### src/rtl/stream_fifo.sv
// Multi-entry valid/ready stream FIFO with tlast framing, occupancy, almost-full and synchronous flush.
// Every output is a register; no input reaches an output combinationally.
module stream_fifo #(
  parameter int BITS        = 32,
  parameter int DEPTH       = 4,
  parameter int ALMOST_FULL = DEPTH - 1,
  parameter int LEVEL_W     = $clog2(DEPTH + 1)
) (
  input  logic               clk,
  input  logic               rst,
  input  logic               flush,
  input  logic               recv_tvalid,
  output logic               recv_tready,
  input  logic [BITS-1:0]    recv_tdata,
  input  logic               recv_tlast,
  output logic               send_tvalid,
  input  logic               send_tready,
  output logic [BITS-1:0]    send_tdata,
  output logic               send_tlast,
  output logic [LEVEL_W-1:0] level,
  output logic               almost_full
);

  localparam int PTR_W = $clog2(DEPTH);

  logic [BITS:0]        mem_q [DEPTH];
  logic [PTR_W-1:0]     wr_ptr_q, wr_ptr_d;
  logic [PTR_W-1:0]     rd_ptr_q, rd_ptr_d;
  logic [LEVEL_W-1:0]   level_q, level_d;
  logic [BITS:0]        head_q, head_d;
  logic                 rdy_q, rdy_d;
  logic                 vld_q, vld_d;
  logic                 af_q, af_d;
  logic                 push, pop;

  assign push = recv_tvalid & rdy_q;
  assign pop  = vld_q & send_tready;

  always_comb begin
    wr_ptr_d = wr_ptr_q;
    rd_ptr_d = rd_ptr_q;
    level_d  = level_q;
    head_d   = head_q;
    if (flush) begin
      wr_ptr_d = '0;
      rd_ptr_d = '0;
      level_d  = '0;
    end else begin
      if (push) wr_ptr_d = wr_ptr_q + PTR_W'(1);
      if (pop)  rd_ptr_d = rd_ptr_q + PTR_W'(1);
      level_d = level_q + LEVEL_W'(push) - LEVEL_W'(pop);
      // The head register mirrors mem[rd_ptr]; incoming word bypasses when it becomes the head.
      if (push && ((level_q == '0) || (pop && (level_q == LEVEL_W'(1)))))
        head_d = {recv_tlast, recv_tdata};
      else if (pop && (level_q > LEVEL_W'(1)))
        head_d = mem_q[rd_ptr_d];
    end
    vld_d = (level_d != '0);
    rdy_d = (level_d < LEVEL_W'(DEPTH));
    af_d  = (level_d >= LEVEL_W'(ALMOST_FULL));
  end

  always_ff @(posedge clk) begin
    if (push && !flush) mem_q[wr_ptr_q] <= {recv_tlast, recv_tdata};
  end

  always_ff @(posedge clk or posedge rst) begin
    if (rst) begin
      wr_ptr_q <= '0;
      rd_ptr_q <= '0;
      level_q  <= '0;
      head_q   <= '0;
      rdy_q    <= 1'b0;
      vld_q    <= 1'b0;
      af_q     <= 1'b0;
    end else begin
      wr_ptr_q <= wr_ptr_d;
      rd_ptr_q <= rd_ptr_d;
      level_q  <= level_d;
      head_q   <= head_d;
      rdy_q    <= rdy_d;
      vld_q    <= vld_d;
      af_q     <= af_d;
    end
  end

  assign recv_tready = rdy_q;
  assign send_tvalid = vld_q;
  assign send_tdata  = head_q[BITS-1:0];
  assign send_tlast  = head_q[BITS];
  assign level       = level_q;
  assign almost_full = af_q;

endmodule

### config.mk
export PLATFORM = asap7
export DESIGN_NAME = stream_fifo
export DESIGN_NICKNAME = d
export VERILOG_FILES = /design/src/rtl/stream_fifo.sv
export SDC_FILE = /design/constraint.sdc
export NUM_CORES = 1
export LEC_CHECK = 0
export ABC_AREA = 1
export ABC_CLOCK_PERIOD_IN_PS = 1000
export BUFFER_PORTS_ARGS = -buffer_cell BUFx2_ASAP7_75t_R
export CAP_MARGIN = 20
export CORE_ASPECT_RATIO = 1.1
export CORE_MARGIN = 1.5
export CORE_UTILIZATION = 41
export CORNER = TC
export CTS_CLUSTER_SIZE = 30
export DETAILED_ROUTE_END_ITERATION = 16
export GPL_ROUTABILITY_DRIVEN = 1
export SLEW_MARGIN = 30
export SYNTH_ARGS = -nofsm -noshare
export SYNTH_HDL_FRONTEND = slang
export SYNTH_SLANG_ARGS = --single-unit
### constraint.sdc
# times in ps, capacitances in fF
create_clock -name clk -period 1000 [get_ports clk]
set_input_delay 100 -clock clk [delete_from_list [all_inputs] [get_ports clk]]
set_output_delay 100 -clock clk [all_outputs]
set_load 2 [all_outputs]
==> results of run 1 <==
## final timing paths
kind	from	end	slack [ps]	cells past startpoint
hold / removal	rst	head_q[21]	26	2
setup / recovery	send_tvalid	head_q[9]	580	8
hold reg to reg	head_q[18]	head_q[18]	65	3
min in group clk	recv_tdata[5]	mem_q[1][5]	43	2
setup reg to reg	send_tvalid	head_q[9]	580	8
max in group asynchronous	rst	level[2]	900	3
## metal layers
metal  up-vias  track usage
M7           -            0
M6           0            0
M5           0      0.01450
M4          52      0.01849
M3         314       0.1488
M2        5052       0.1828
M1        3569            -
## worst max-delay path, cell delays in order, from the launching register on
cell         delay [ps]
DFFASRHQNx1          90
INVx4                27
AO21x1               28
NAND2x2              10
BUFx3                59
AOI21x1              26
BUFx3                87
OAI21x1              32
OAI21x1              19
## registers in the layout, indices dropped and copies added (netlist names)
| register | count |
|---|---|
| wr_ptr_q | 2 |
| send_tvalid | 1 |
| head_q | 33 |
| rd_ptr_q | 2 |
| recv_tready | 1 |
| almost_full | 1 |
| mem_q | 132 |
| level | 3 |
## cell type report
type | instances | area, µm²
Timing Repair Buffer | 97 | 8.777
Multi-Input combinational cell | 637 | 72.27
Sequential cell | 175 | 54.79
Inverter | 182 | 8.165
Tie cell | 43 | 1.881
Fill cell | 1731 | 183.9
Tap cell | 142 | 4.141
Clock buffer | 27 | 5.220
Clock inverter | 5 | 0.4228
## kinds of logic after synthesis
| logic type | count (synthesis) | synth area share |
|---|---|---|
| flops | 175 | 0.3846 |
| buf+inv | 265 | 0.1078 |
| xor+xnor | 3 | 0.003377 |
| other cells | 1 | 0.0003070 |
| simple gates | 292 | 0.2509 |
| compound gates | 341 | 0.2516 |
| fa+ha+maj | 1 | 0.001433 |
## cell usage after synthesis, drive strengths merged
master     instances  area [µm²]
TIEHI              1     0.04374
NAND2              7      0.7290
AND4               1      0.1021
NOR2             138       12.19
NOR3               1      0.1604
AND2               2      0.2333
DFFASRHQN         43       16.30
OR3                2      0.1750
AOI21             38       4.432
NAND3            133       21.46
FA                 1      0.2041
AND3               7      0.6124
OR2                1     0.08748
BUF               83       7.217
INV              182       8.136
DFFHQN           132       38.49
AO21             135       11.81
XOR2               3      0.4811
OAI21            168       19.60
## power breakdown
group / switching (W) / leakage [nW] / internal [W]
clock network: 0.0000787 / 8.21 / 0.000109
registers: 0.0000617 / 37.1 / 0.000379
logic: 0.000339 / 66.9 / 0.000238
## per-stage QoR
step / hold WS [ps] / utilization / total power [W]
4_1_cts: 39.80 / 0.4537 / 0.001211
3_3_place_gp: 65.35 / 0.4361 / 0.001024
3_5_place_dp: 65.50 / 0.4370 / 0.001027
6_report: 25.52 / 0.4585 / 0.001206
2_1_floorplan: 69.15 / - / 0.0009610
5_1_grt: 21.20 / 0.4585 / 0.001255
==> qor.csv, run 1 <==
stage,metric,value,unit
timing,final slew viol count,0,
timing,Fin. Hold Viols,0,
place,pre-CTS setup slack,518.2,ps
floorplan,# rows,71,
worst_setup_path,critical path data required time,1063,ps
worst_setup_path,crit end category,flip-flop,
timing,Worst-Margin Slew,286.7,ps
detailed_routing,M2 wire length,1237,µm
timing,setup ws final,580.4,ps
floorplan,Core ar.,339.5,µm²
detailed_routing,Detailed Route WL,2832,µm
finish,synth-to-layout area growth,9.273,%
clocking,TritonCTS Sinks,175,
floorplan,initial core utilization,0.4196,
logic_synthesis,syn_area_per_cell,0.1322,µm²
detailed_routing,detailed-route via count,8987,
detailed_routing,Final ANT Viol Nets,0,
grt,vias in the first global route,8513,
logic_synthesis,Synth Instances,1078,
clocking,CTS tree,done,
timing,worst rel slew slack,0.1041,
place,input/output buffers,76,
clocking,Root Buffer,BUFx4,
place,RD Place Congestion,0.5231,
worst_setup_path,crit path DAT,483,ps
logic_synthesis,Netlist cell types,29,
worst_setup_path,CP startpoint kind,flip-flop,
finish,final net count,1192,
logic_synthesis,register bit total from synthesis,175,
finish,antenna cells,0,
min_path,HP Class,primary input to async pin,
place,post-detail-place hpwl,1606,µm
status,status,"complete, no violations",
clocking,clock latency on the worst-skew pair,86,ps
floorplan,Die W,20.77,µm
timing,fmax,2383,MHz
timing,post-route clock period utilization,0.4196,
clocking,CTS Hold Bufs,0,
power,P per Cell Area,7750,mW/mm²
logic_synthesis,sequential share of the synthesized area,0.3846,
power,Static Leak,112.2,nW
timing,Clock Skew,6.523,ps
clocking,post-CTS sizing,0,
grt,GRT Residual Overflow,0,
detailed_routing,M3 routed WL,1361,µm
place,Placed Area,148.4,µm²
detailed_routing,M4 wire length,177,µm
finish,"commonest non-fill, non-tap cell in the layout",INVx1,
power,Worst VDD drop,2234,µV
place,post-placement cell count,1270,
timing,setup TNS,0,ps
flow_run,MaxCap Viol Count,0,
detailed_routing,Highest Signal Layer,M5,
timing,Final Setup Violations,0,
clocking,clk slew on worst S/H paths,18,ps
clocking,H-tree levels,4,
logic_synthesis,post-synthesis cell area,142.5,µm²
floorplan,total I/O pin count,77,
worst_setup_path,critical-path maximum fanout,36,
finish,share of cells above drive strength 1,0.1252,
timing,RSZ-0062 raised after global routing,no,
finish,"commonest non-fill, non-tap cells in the layout","176 x INVx1, 168 x OAI21x1, 136 x NOR2x1",
detailed_routing,DR iter-0 viols,128,
grt,GRT Overall Usage,0.07507,
clocking,"Setup Fix Bufs, Post-CTS",0,
floorplan,full die area,468.4,µm²
clocking,clock buffer depth,2,
detailed_routing,drt first pass iters,4,
detailed_routing,Post-route DRC,0,
detailed_routing,Via density,6.871,
finish,final instance area,155.7,µm²
detailed_routing,post-DR wirelength/cell,2.165,µm
clocking,total CTS buffers,17,
logic_synthesis,"Warnings, synthesis",1,
grt,largest net degree at the start of global routing,68,
worst_setup_path,critical path class,flip-flop to flip-flop,
finish,post-route insts no fill,1308,
grt,first-pass GRT wire length,4496,µm
timing,Final min period,419.6,ps
floorplan,Die Ht,22.55,µm
(Power assumes the default switching activity.)
==> inputs of run 2 (changes only) <==
--- a/config.mk
+++ b/config.mk
@@ -5,8 +5,8 @@
 export SDC_FILE = /design/constraint.sdc
 export NUM_CORES = 1
 export LEC_CHECK = 0
-export ABC_AREA = 1
-export ABC_CLOCK_PERIOD_IN_PS = 1000
+export ABC_AREA = 0
+export ABC_CLOCK_PERIOD_IN_PS = 410
 export BUFFER_PORTS_ARGS = -buffer_cell BUFx2_ASAP7_75t_R
 export CAP_MARGIN = 20
 export CORE_ASPECT_RATIO = 1.1
==> constraint.sdc (replaced) <==
# times in ps, capacitances in fF
create_clock -name clk -period 410 [get_ports clk]
set_input_delay 41 -clock clk [delete_from_list [all_inputs] [get_ports clk]]
set_output_delay 41 -clock clk [all_outputs]
set_load 2 [all_outputs]
==> qor.csv, run 2 <==
stage,metric,value,unit,change
power,clock power share,0.157,,about the same
floorplan,initial core utilization,0.4177,,-0.001847
grt,GRT Residual Overflow,0,,unchanged
clocking,total CTS buffers,17,,unchanged
detailed_routing,Via density,7.867,,+14%
finish,antenna cells,0,,unchanged
logic_synthesis,Synth Instances,1103,,+2.3%
timing,Final Setup Violations,0,,unchanged
worst_setup_path,critical path data required time,471,ps,-592 ps
worst_setup_path,CP startpoint kind,flip-flop,,
finish,"commonest non-fill, non-tap cells in the layout","147 x BUFx2, 136 x AO21x1, 132 x NOR2x1, 132 x DFFHQNx1, 117 x INVx1",,
timing,post-route clock period utilization,0.8826,,+0.4631
finish,"commonest non-fill, non-tap cell in the layout",BUFx2,,
power,Reg power frac,0.410,,+0.045
place,input/output buffers,76,,unchanged
grt,GRT Overall Usage,0.08410,,+0.009028
finish,register area,54.79,µm²,unchanged
place,Placed Area,146.3,µm²,-1.4%
detailed_routing,M2 wire length,1326,µm,+7.2%
detailed_routing,drt first pass iters,5,,+1
floorplan,Die Ht,22.51,µm,-0.19%
clocking,clock buffer depth,2,,unchanged
grt,first-pass GRT wire length,5074,µm,+13%
power,Internal,0.001811,W,+150%
timing,Final min period,361.9,ps,-57.69 ps
clocking,post-CTS sizing,0,,unchanged
detailed_routing,Detailed Route WL,3288,µm,+16%
finish,synth-to-layout area growth,11.14,%,
clocking,Root Buffer,BUFx4,,
detailed_routing,M3 routed WL,1620,µm,+19%
timing,Fin. Hold Viols,0,,unchanged
clocking,H-tree levels,4,,unchanged
floorplan,Die W,20.73,µm,-0.19%
finish,max reg flops,132,,unchanged
logic_synthesis,sequential share of the synthesized area,0.3863,,+0.001700
clocking,CTS Hold Bufs,67,,+67
power,Net Sw Frac,0.3531,,-0.04440
logic_synthesis,Netlist cell types,36,,+24%
timing,Worst-Margin Slew,178.7,ps,-108.0 ps
logic_synthesis,share of the synthesized area in the top cell type,0.2714,,+0.001194
logic_synthesis,"area leader, netlist",DFFHQNx1,,
status,status,"complete, no violations",,
power,Worst VDD drop,4465,µV,+100%
worst_setup_path,critical-path maximum fanout,108,,+200%
logic_synthesis,async set-reset flop share out of synthesis,0.2457,,unchanged
power,combinational cell fraction of total power,0.434,,-0.045
worst_setup_path,critical path class,flip-flop to flip-flop,,
logic_synthesis,post-synthesis cell area,141.8,µm²,-0.44%
logic_synthesis,Post-synth top cells,"136 x AO21x1, 132 x DFFHQNx1, 132 x NOR2x1",,
clocking,"Setup Fix Bufs, Post-CTS",0,,unchanged
floorplan,full die area,466.6,µm²,-0.38%
clocking,clk slew on worst S/H paths,20,ps,about the same
logic_synthesis,"Warnings, synthesis",1,,unchanged
worst_setup_path,crit end category,flip-flop,,
logic_synthesis,register bit total from synthesis,175,,unchanged
floorplan,total I/O pin count,77,,unchanged
detailed_routing,post-DR wirelength/cell,2.383,µm,+10%
power,P per Cell Area,17760,mW/mm²,+130%
detailed_routing,Post-route DRC,0,,unchanged
finish,Multi-input gate area,72.03,µm²,-0.34%
detailed_routing,DR iter-0 viols,320,,+150%
flow_run,MaxCap Viol Count,0,,unchanged
clocking,CTS tree,done,,
worst_setup_path,crit path DAT,423,ps,-59 ps
detailed_routing,detailed-route via count,10860,,+21%
timing,final slew viol count,0,,unchanged
logic_synthesis,most common cell in the synthesized netlist,AO21x1,,
place,RD Place Congestion,0.5381,,+2.9%
logic_synthesis,most used flip-flop cell after synthesis,DFFHQNx1,,
logic_synthesis,syn_area_per_cell,0.1286,µm²,-2.7%
detailed_routing,M4 wire length,257,µm,+45%
power,Static Leak,121.6,nW,+8.3%
timing,worst rel slew slack,0.4414,,+0.3374
logic_synthesis,"top cells by area, synth","DFFHQNx1 27%, DFFASRHQNx1 11%, OA211x2 9.0%, AO21x1 8.4%, NOR2x1 8.1%",,
floorplan,# rows,71,,unchanged
finish,number of fill cells in the layout,1789,,+3.4%
finish,final instance area,157.6,µm²,+1.3%
grt,vias in the first global route,9548,,+12%
place,post-placement cell count,1275,,+0.39%
finish,share of cells above drive strength 1,0.3158,,+0.1906
timing,RSZ-0062 raised after global routing,no,,
grt,largest net degree at the start of global routing,109,,+60%
timing,setup TNS,0,ps,unchanged
timing,fmax,2763,MHz,+16%
floorplan,Core ar.,339.5,µm²,unchanged
clocking,TritonCTS Sinks,175,,unchanged
clocking,clock latency on the worst-skew pair,88,ps,+2 ps
power,P_sw,0.0009884,W,+110%
detailed_routing,Final ANT Viol Nets,0,,unchanged
timing,Clock Skew,6.149,ps,-0.3739 ps
finish,"Most flops, register",mem_q,,
finish,final net count,1264,,+6.0%
min_path,HP Class,primary input to flip-flop,,
finish,post-route insts no fill,1380,,+5.5%
place,post-detail-place hpwl,1901,µm,+18%
==> run 2: power groups by stage <==
stage	Sequential [W]	Combinational (W)	Clock, W
floorplan	0.00114	0.00109	0
detailed placement	0.00116	0.00120	0
CTS	0.00115	0.00121	0.000443
finish	0.00115	0.00121	0.000438
global route	0.00116	0.00128	0.000459
global placement	0.00117	0.00119	0
==> run 2: path summary, 6_finish.rpt <==
| path | slack, ps | endpoint | start | cells after the start |
|---|---|---|---|---|
| max reg2reg | 48 | head_q[32] | rd_ptr_q[0] | 5 |
| min in group asynchronous | 18 | head_q[29] | rst | 5 |
| max in group asynchronous | 282 | head_q[9] | rst | 7 |
| min reg2reg | 66 | head_q[32] | head_q[32] | 1 |
| max | 48 | head_q[32] | rd_ptr_q[0] | 5 |
| min | 5 | mem_q[0][19] | recv_tdata[19] | 5 |
==> run 2: cell type report <==
| cell class | count | area share |
|---|---|---|
| inverters | 123 | 0.03515 |
| clock inverters | 11 | 0.009896 |
| multi-input cells | 692 | 0.4569 |
| flip-flops and latches | 175 | 0.3476 |
| clock buffers | 21 | 0.02636 |
| well taps | 142 | 0.02627 |
| repair buffers | 173 | 0.08592 |
| tie cells | 43 | 0.01193 |
==> run 2: metal layers <==
layer	track usage	up-vias	share of wire
M7	0.0008411	-	0.00091
M3	0.1718	589	0.49
M5	0.02094	4	0.024
M2	0.1952	6053	0.40
M1	-	4122	-
M4	0.02020	84	0.078
M6	0.0002638	4	0.00030
==> run 2: critical path: stages, from the launching register on <==
cell	delay [ps]
DFFASRHQNx1	75
BUFx10	53
OA211x2	57
AO21x1	56
AO222x2	61
AOI221x1	16
==> run 2: cell families after synthesis <==
logic type                 Yosys count  share of synthesized area
AOI/OAI and AO/OA                  338                     0.2711
adders and majority gates            1                   0.001439
other                                1                  0.0003084
buffers and inverters              235                     0.1056
and+or+nand+nor                    348                     0.2295
xor gates and xnor gates             5                   0.005757
DFF                                175                     0.3863
==> run 2: per-stage QoR <==
stage	power (W)	hold WS [ps]	setup slack (ps)	utilization
after floorplan	0.002228	39.82	81.78	-
after global placement	0.002356	66.54	54.55	0.4309
after detailed placement	0.002362	65.12	51.23	0.4309
after CTS	0.002804	3.462	52.33	0.4621
after global routing	0.002901	3.103	40.96	0.4643
final	0.002799	5.139	48.13	0.4643
==> inputs of run 3 (changes only) <==
--- a/config.mk
+++ b/config.mk
@@ -5,7 +5,7 @@
 export SDC_FILE = /design/constraint.sdc
 export NUM_CORES = 1
 export LEC_CHECK = 0
-export ABC_AREA = 0
+export ABC_AREA = 1
 export ABC_CLOCK_PERIOD_IN_PS = 410
 export BUFFER_PORTS_ARGS = -buffer_cell BUFx2_ASAP7_75t_R
 export CAP_MARGIN = 20
==> qor.csv, run 3 (synthesis results as in run 1) <==
stage,metric,value,unit,change
detailed_routing,M3 routed WL,1408,µm,-13%
grt,GRT Residual Overflow,0,,unchanged
worst_setup_path,critical path class,flip-flop to flip-flop,,
finish,antenna cells,0,,unchanged
timing,setup TNS,0,ps,unchanged
finish,final net count,1274,,+0.79%
finish,synth-to-layout area growth,13.39,%,
worst_setup_path,critical-path maximum fanout,4,,-96%
place,input/output buffers,76,,unchanged
finish,share of cells above drive strength 1,0.1820,,-0.1338
timing,RSZ-0062 raised after global routing,no,,
finish,"Most flops, register",mem_q,,
clocking,"Setup Fix Bufs, Post-CTS",0,,unchanged
power,Worst VDD drop,6377,µV,+43%
timing,Fin. Hold Viols,0,,unchanged
detailed_routing,Detailed Route WL,2888,µm,-12%
finish,max reg flops,132,,unchanged
power,P per Cell Area,18340,mW/mm²,+3.3%
clocking,CTS Hold Bufs,68,,+1.5%
clocking,Root Buffer,BUFx4,,
clocking,post-CTS sizing,0,,unchanged
clocking,TritonCTS Sinks,175,,unchanged
worst_setup_path,critical path data required time,480,ps,+9 ps
finish,"commonest non-fill, non-tap cells in the layout","176 x INVx1, 168 x OAI21x1, 160 x BUFx2",,
floorplan,Core ar.,339.5,µm²,unchanged
floorplan,Die W,20.77,µm,+0.19%
worst_setup_path,Critical Path Start,send_tvalid,,
power,Static Leak,117.2,nW,-3.6%
clocking,clk slew on worst S/H paths,18,ps,-2 ps
power,Internal,0.001795,W,-0.85%
grt,GRT Overall Usage,0.07617,,-0.007924
timing,Clock Skew,6.382,ps,+0.2328 ps
flow_run,MaxCap Viol Count,0,,unchanged
floorplan,initial core utilization,0.4196,,+0.001847
power,Reg power frac,0.363,,-0.047
timing,final slew viol count,0,,unchanged
power,combinational cell fraction of total power,0.479,,+0.045
timing,Worst-Margin Slew,178.6,ps,-0.1260 ps
timing,Final min period,348.2,ps,-13.68 ps
clocking,H-tree levels,4,,unchanged
worst_setup_path,CP startpoint kind,flip-flop,,
worst_setup_path,Reg2Reg Depth,11,,+6
detailed_routing,drt first pass iters,2,,-3
grt,largest net degree at the start of global routing,68,,-38%
detailed_routing,M4 wire length,178,µm,-31%
clocking,total CTS buffers,17,,unchanged
min_path,HP Start,recv_tdata[16],,
grt,first-pass GRT wire length,4543,µm,-10%
place,Placed Area,149.9,µm²,+2.5%
finish,"commonest non-fill, non-tap cell in the layout",INVx1,,
timing,Final Setup Violations,0,,unchanged
power,Net Sw Frac,0.3941,,+0.04098
place,post-detail-place hpwl,1688,µm,-11%
worst_setup_path,Reg2Reg Launch Point,send_tvalid,,
floorplan,Die Ht,22.55,µm,+0.19%
floorplan,total I/O pin count,77,,unchanged
clocking,clock latency on the worst-skew pair,86,ps,-2 ps
worst_setup_path,crit end category,flip-flop,,
min_path,Worst Hold Path Cells,3,,-2
status,status,"complete, no violations",,
timing,worst rel slew slack,0.4418,,about the same
detailed_routing,Highest Signal Layer,M5,,
finish,final instance area,161.5,µm²,+2.5%
detailed_routing,M2 wire length,1236,µm,-6.8%
power,clock power share,0.158,,about the same
floorplan,full die area,468.4,µm²,+0.38%
detailed_routing,Final ANT Viol Nets,0,,unchanged
detailed_routing,post-DR wirelength/cell,2.079,µm,-13%
detailed_routing,Via density,6.698,,-15%
worst_setup_path,crit path DAT,418,ps,-5 ps
detailed_routing,DR iter-0 viols,184,,-43%
clocking,clock buffer depth,2,,unchanged
floorplan,# rows,71,,unchanged
clocking,CTS tree,done,,
timing,post-route clock period utilization,0.8493,,-0.03336
place,RD Place Congestion,0.5203,,-3.3%
detailed_routing,detailed-route via count,9303,,-14%
min_path,HP Class,primary input to flip-flop,,
grt,vias in the first global route,8773,,-8.1%
power,P_sw,0.001168,W,+18%
detailed_routing,Post-route DRC,0,,unchanged
timing,fmax,2872,MHz,+3.9%
## run 3: changes by cell type in the layout (fill, tap and decap cells not counted), moves of 20 or more
cell      previous run  this run
OAI21x1              1       168
NAND3x1              0       132
OA211x2            109         0
AND4x1              87         1
INVx1              117       176
AOI21x1              0        38
OR4x1               33         0
OA21x2              25         0
AND2x2              24         1
OR3x1               23         2
AO22x1              20         0
AOI211x1            20         0
## run 3: routing by layer
layer  GRT usage  vias to the layer above
M7             0                        -
M6             0                        0
M5       0.01767                        0
M4       0.01898                       55
M3        0.1547                      277
M2        0.1782                     5239
M1             -                     3732
## run 3: stage by stage
step | std cells | util | power, W | hold slack (ps) | setup slack (ps)
floorplan | 1120 | - | 0.002344 | 48.64 | 65.91
global placement | 1276 | 0.4399 | 0.002496 | 65.25 | 62.31
detailed placement | 1278 | 0.4415 | 0.002507 | 55.70 | 57.92
CTS | 1377 | 0.4732 | 0.002982 | 0.4577 | 60.53
global route | 1389 | 0.4757 | 0.003084 | 0.2855 | 44.89
finish | 1389 | 0.4757 | 0.002963 | 4.905 | 61.80
## run 3: power groups by stage
stage                     Combinational (W)  Sequential [W]  Clock (W)
final                               0.00142         0.00108   0.000468
after global routing                0.00150         0.00109   0.000491
after CTS                           0.00143         0.00108   0.000475
after detailed placement            0.00141         0.00109          0
after global placement              0.00140         0.00109          0
after floorplan                     0.00126         0.00108          0
## run 3: worst paths after layout
kind,end,slack (ps)
max,send_tvalid,62
min,mem_q[0][16],5
max reg2reg,send_tvalid,62
min reg2reg,head_q[20],65
max in group asynchronous,almost_full,348
min in group asynchronous,head_q[18],6
## run 3: layout make-up
class	count	area [µm²]
Clock buffer	30	5.730
Sequential cell	175	54.79
Tap cell	142	4.141
Clock inverter	1	0.07290
Inverter	182	8.150
Timing Repair Buffer	179	14.49
Tie cell	43	1.881
Fill cell	1759	178.0
Multi-Input combinational cell	637	72.27
## run 3: worst max-delay path, cell delays in order (launching register included)
cell and delay, ps:
DFFASRHQNx1 88, NOR2x2 31, NAND2x1 32, NAND2x1 21, NAND2x1 14, INVx1 13
FAx1 30, NOR2x1 20, OR3x1 39, INVx1 18, NOR2x1 13, NAND2x1 12
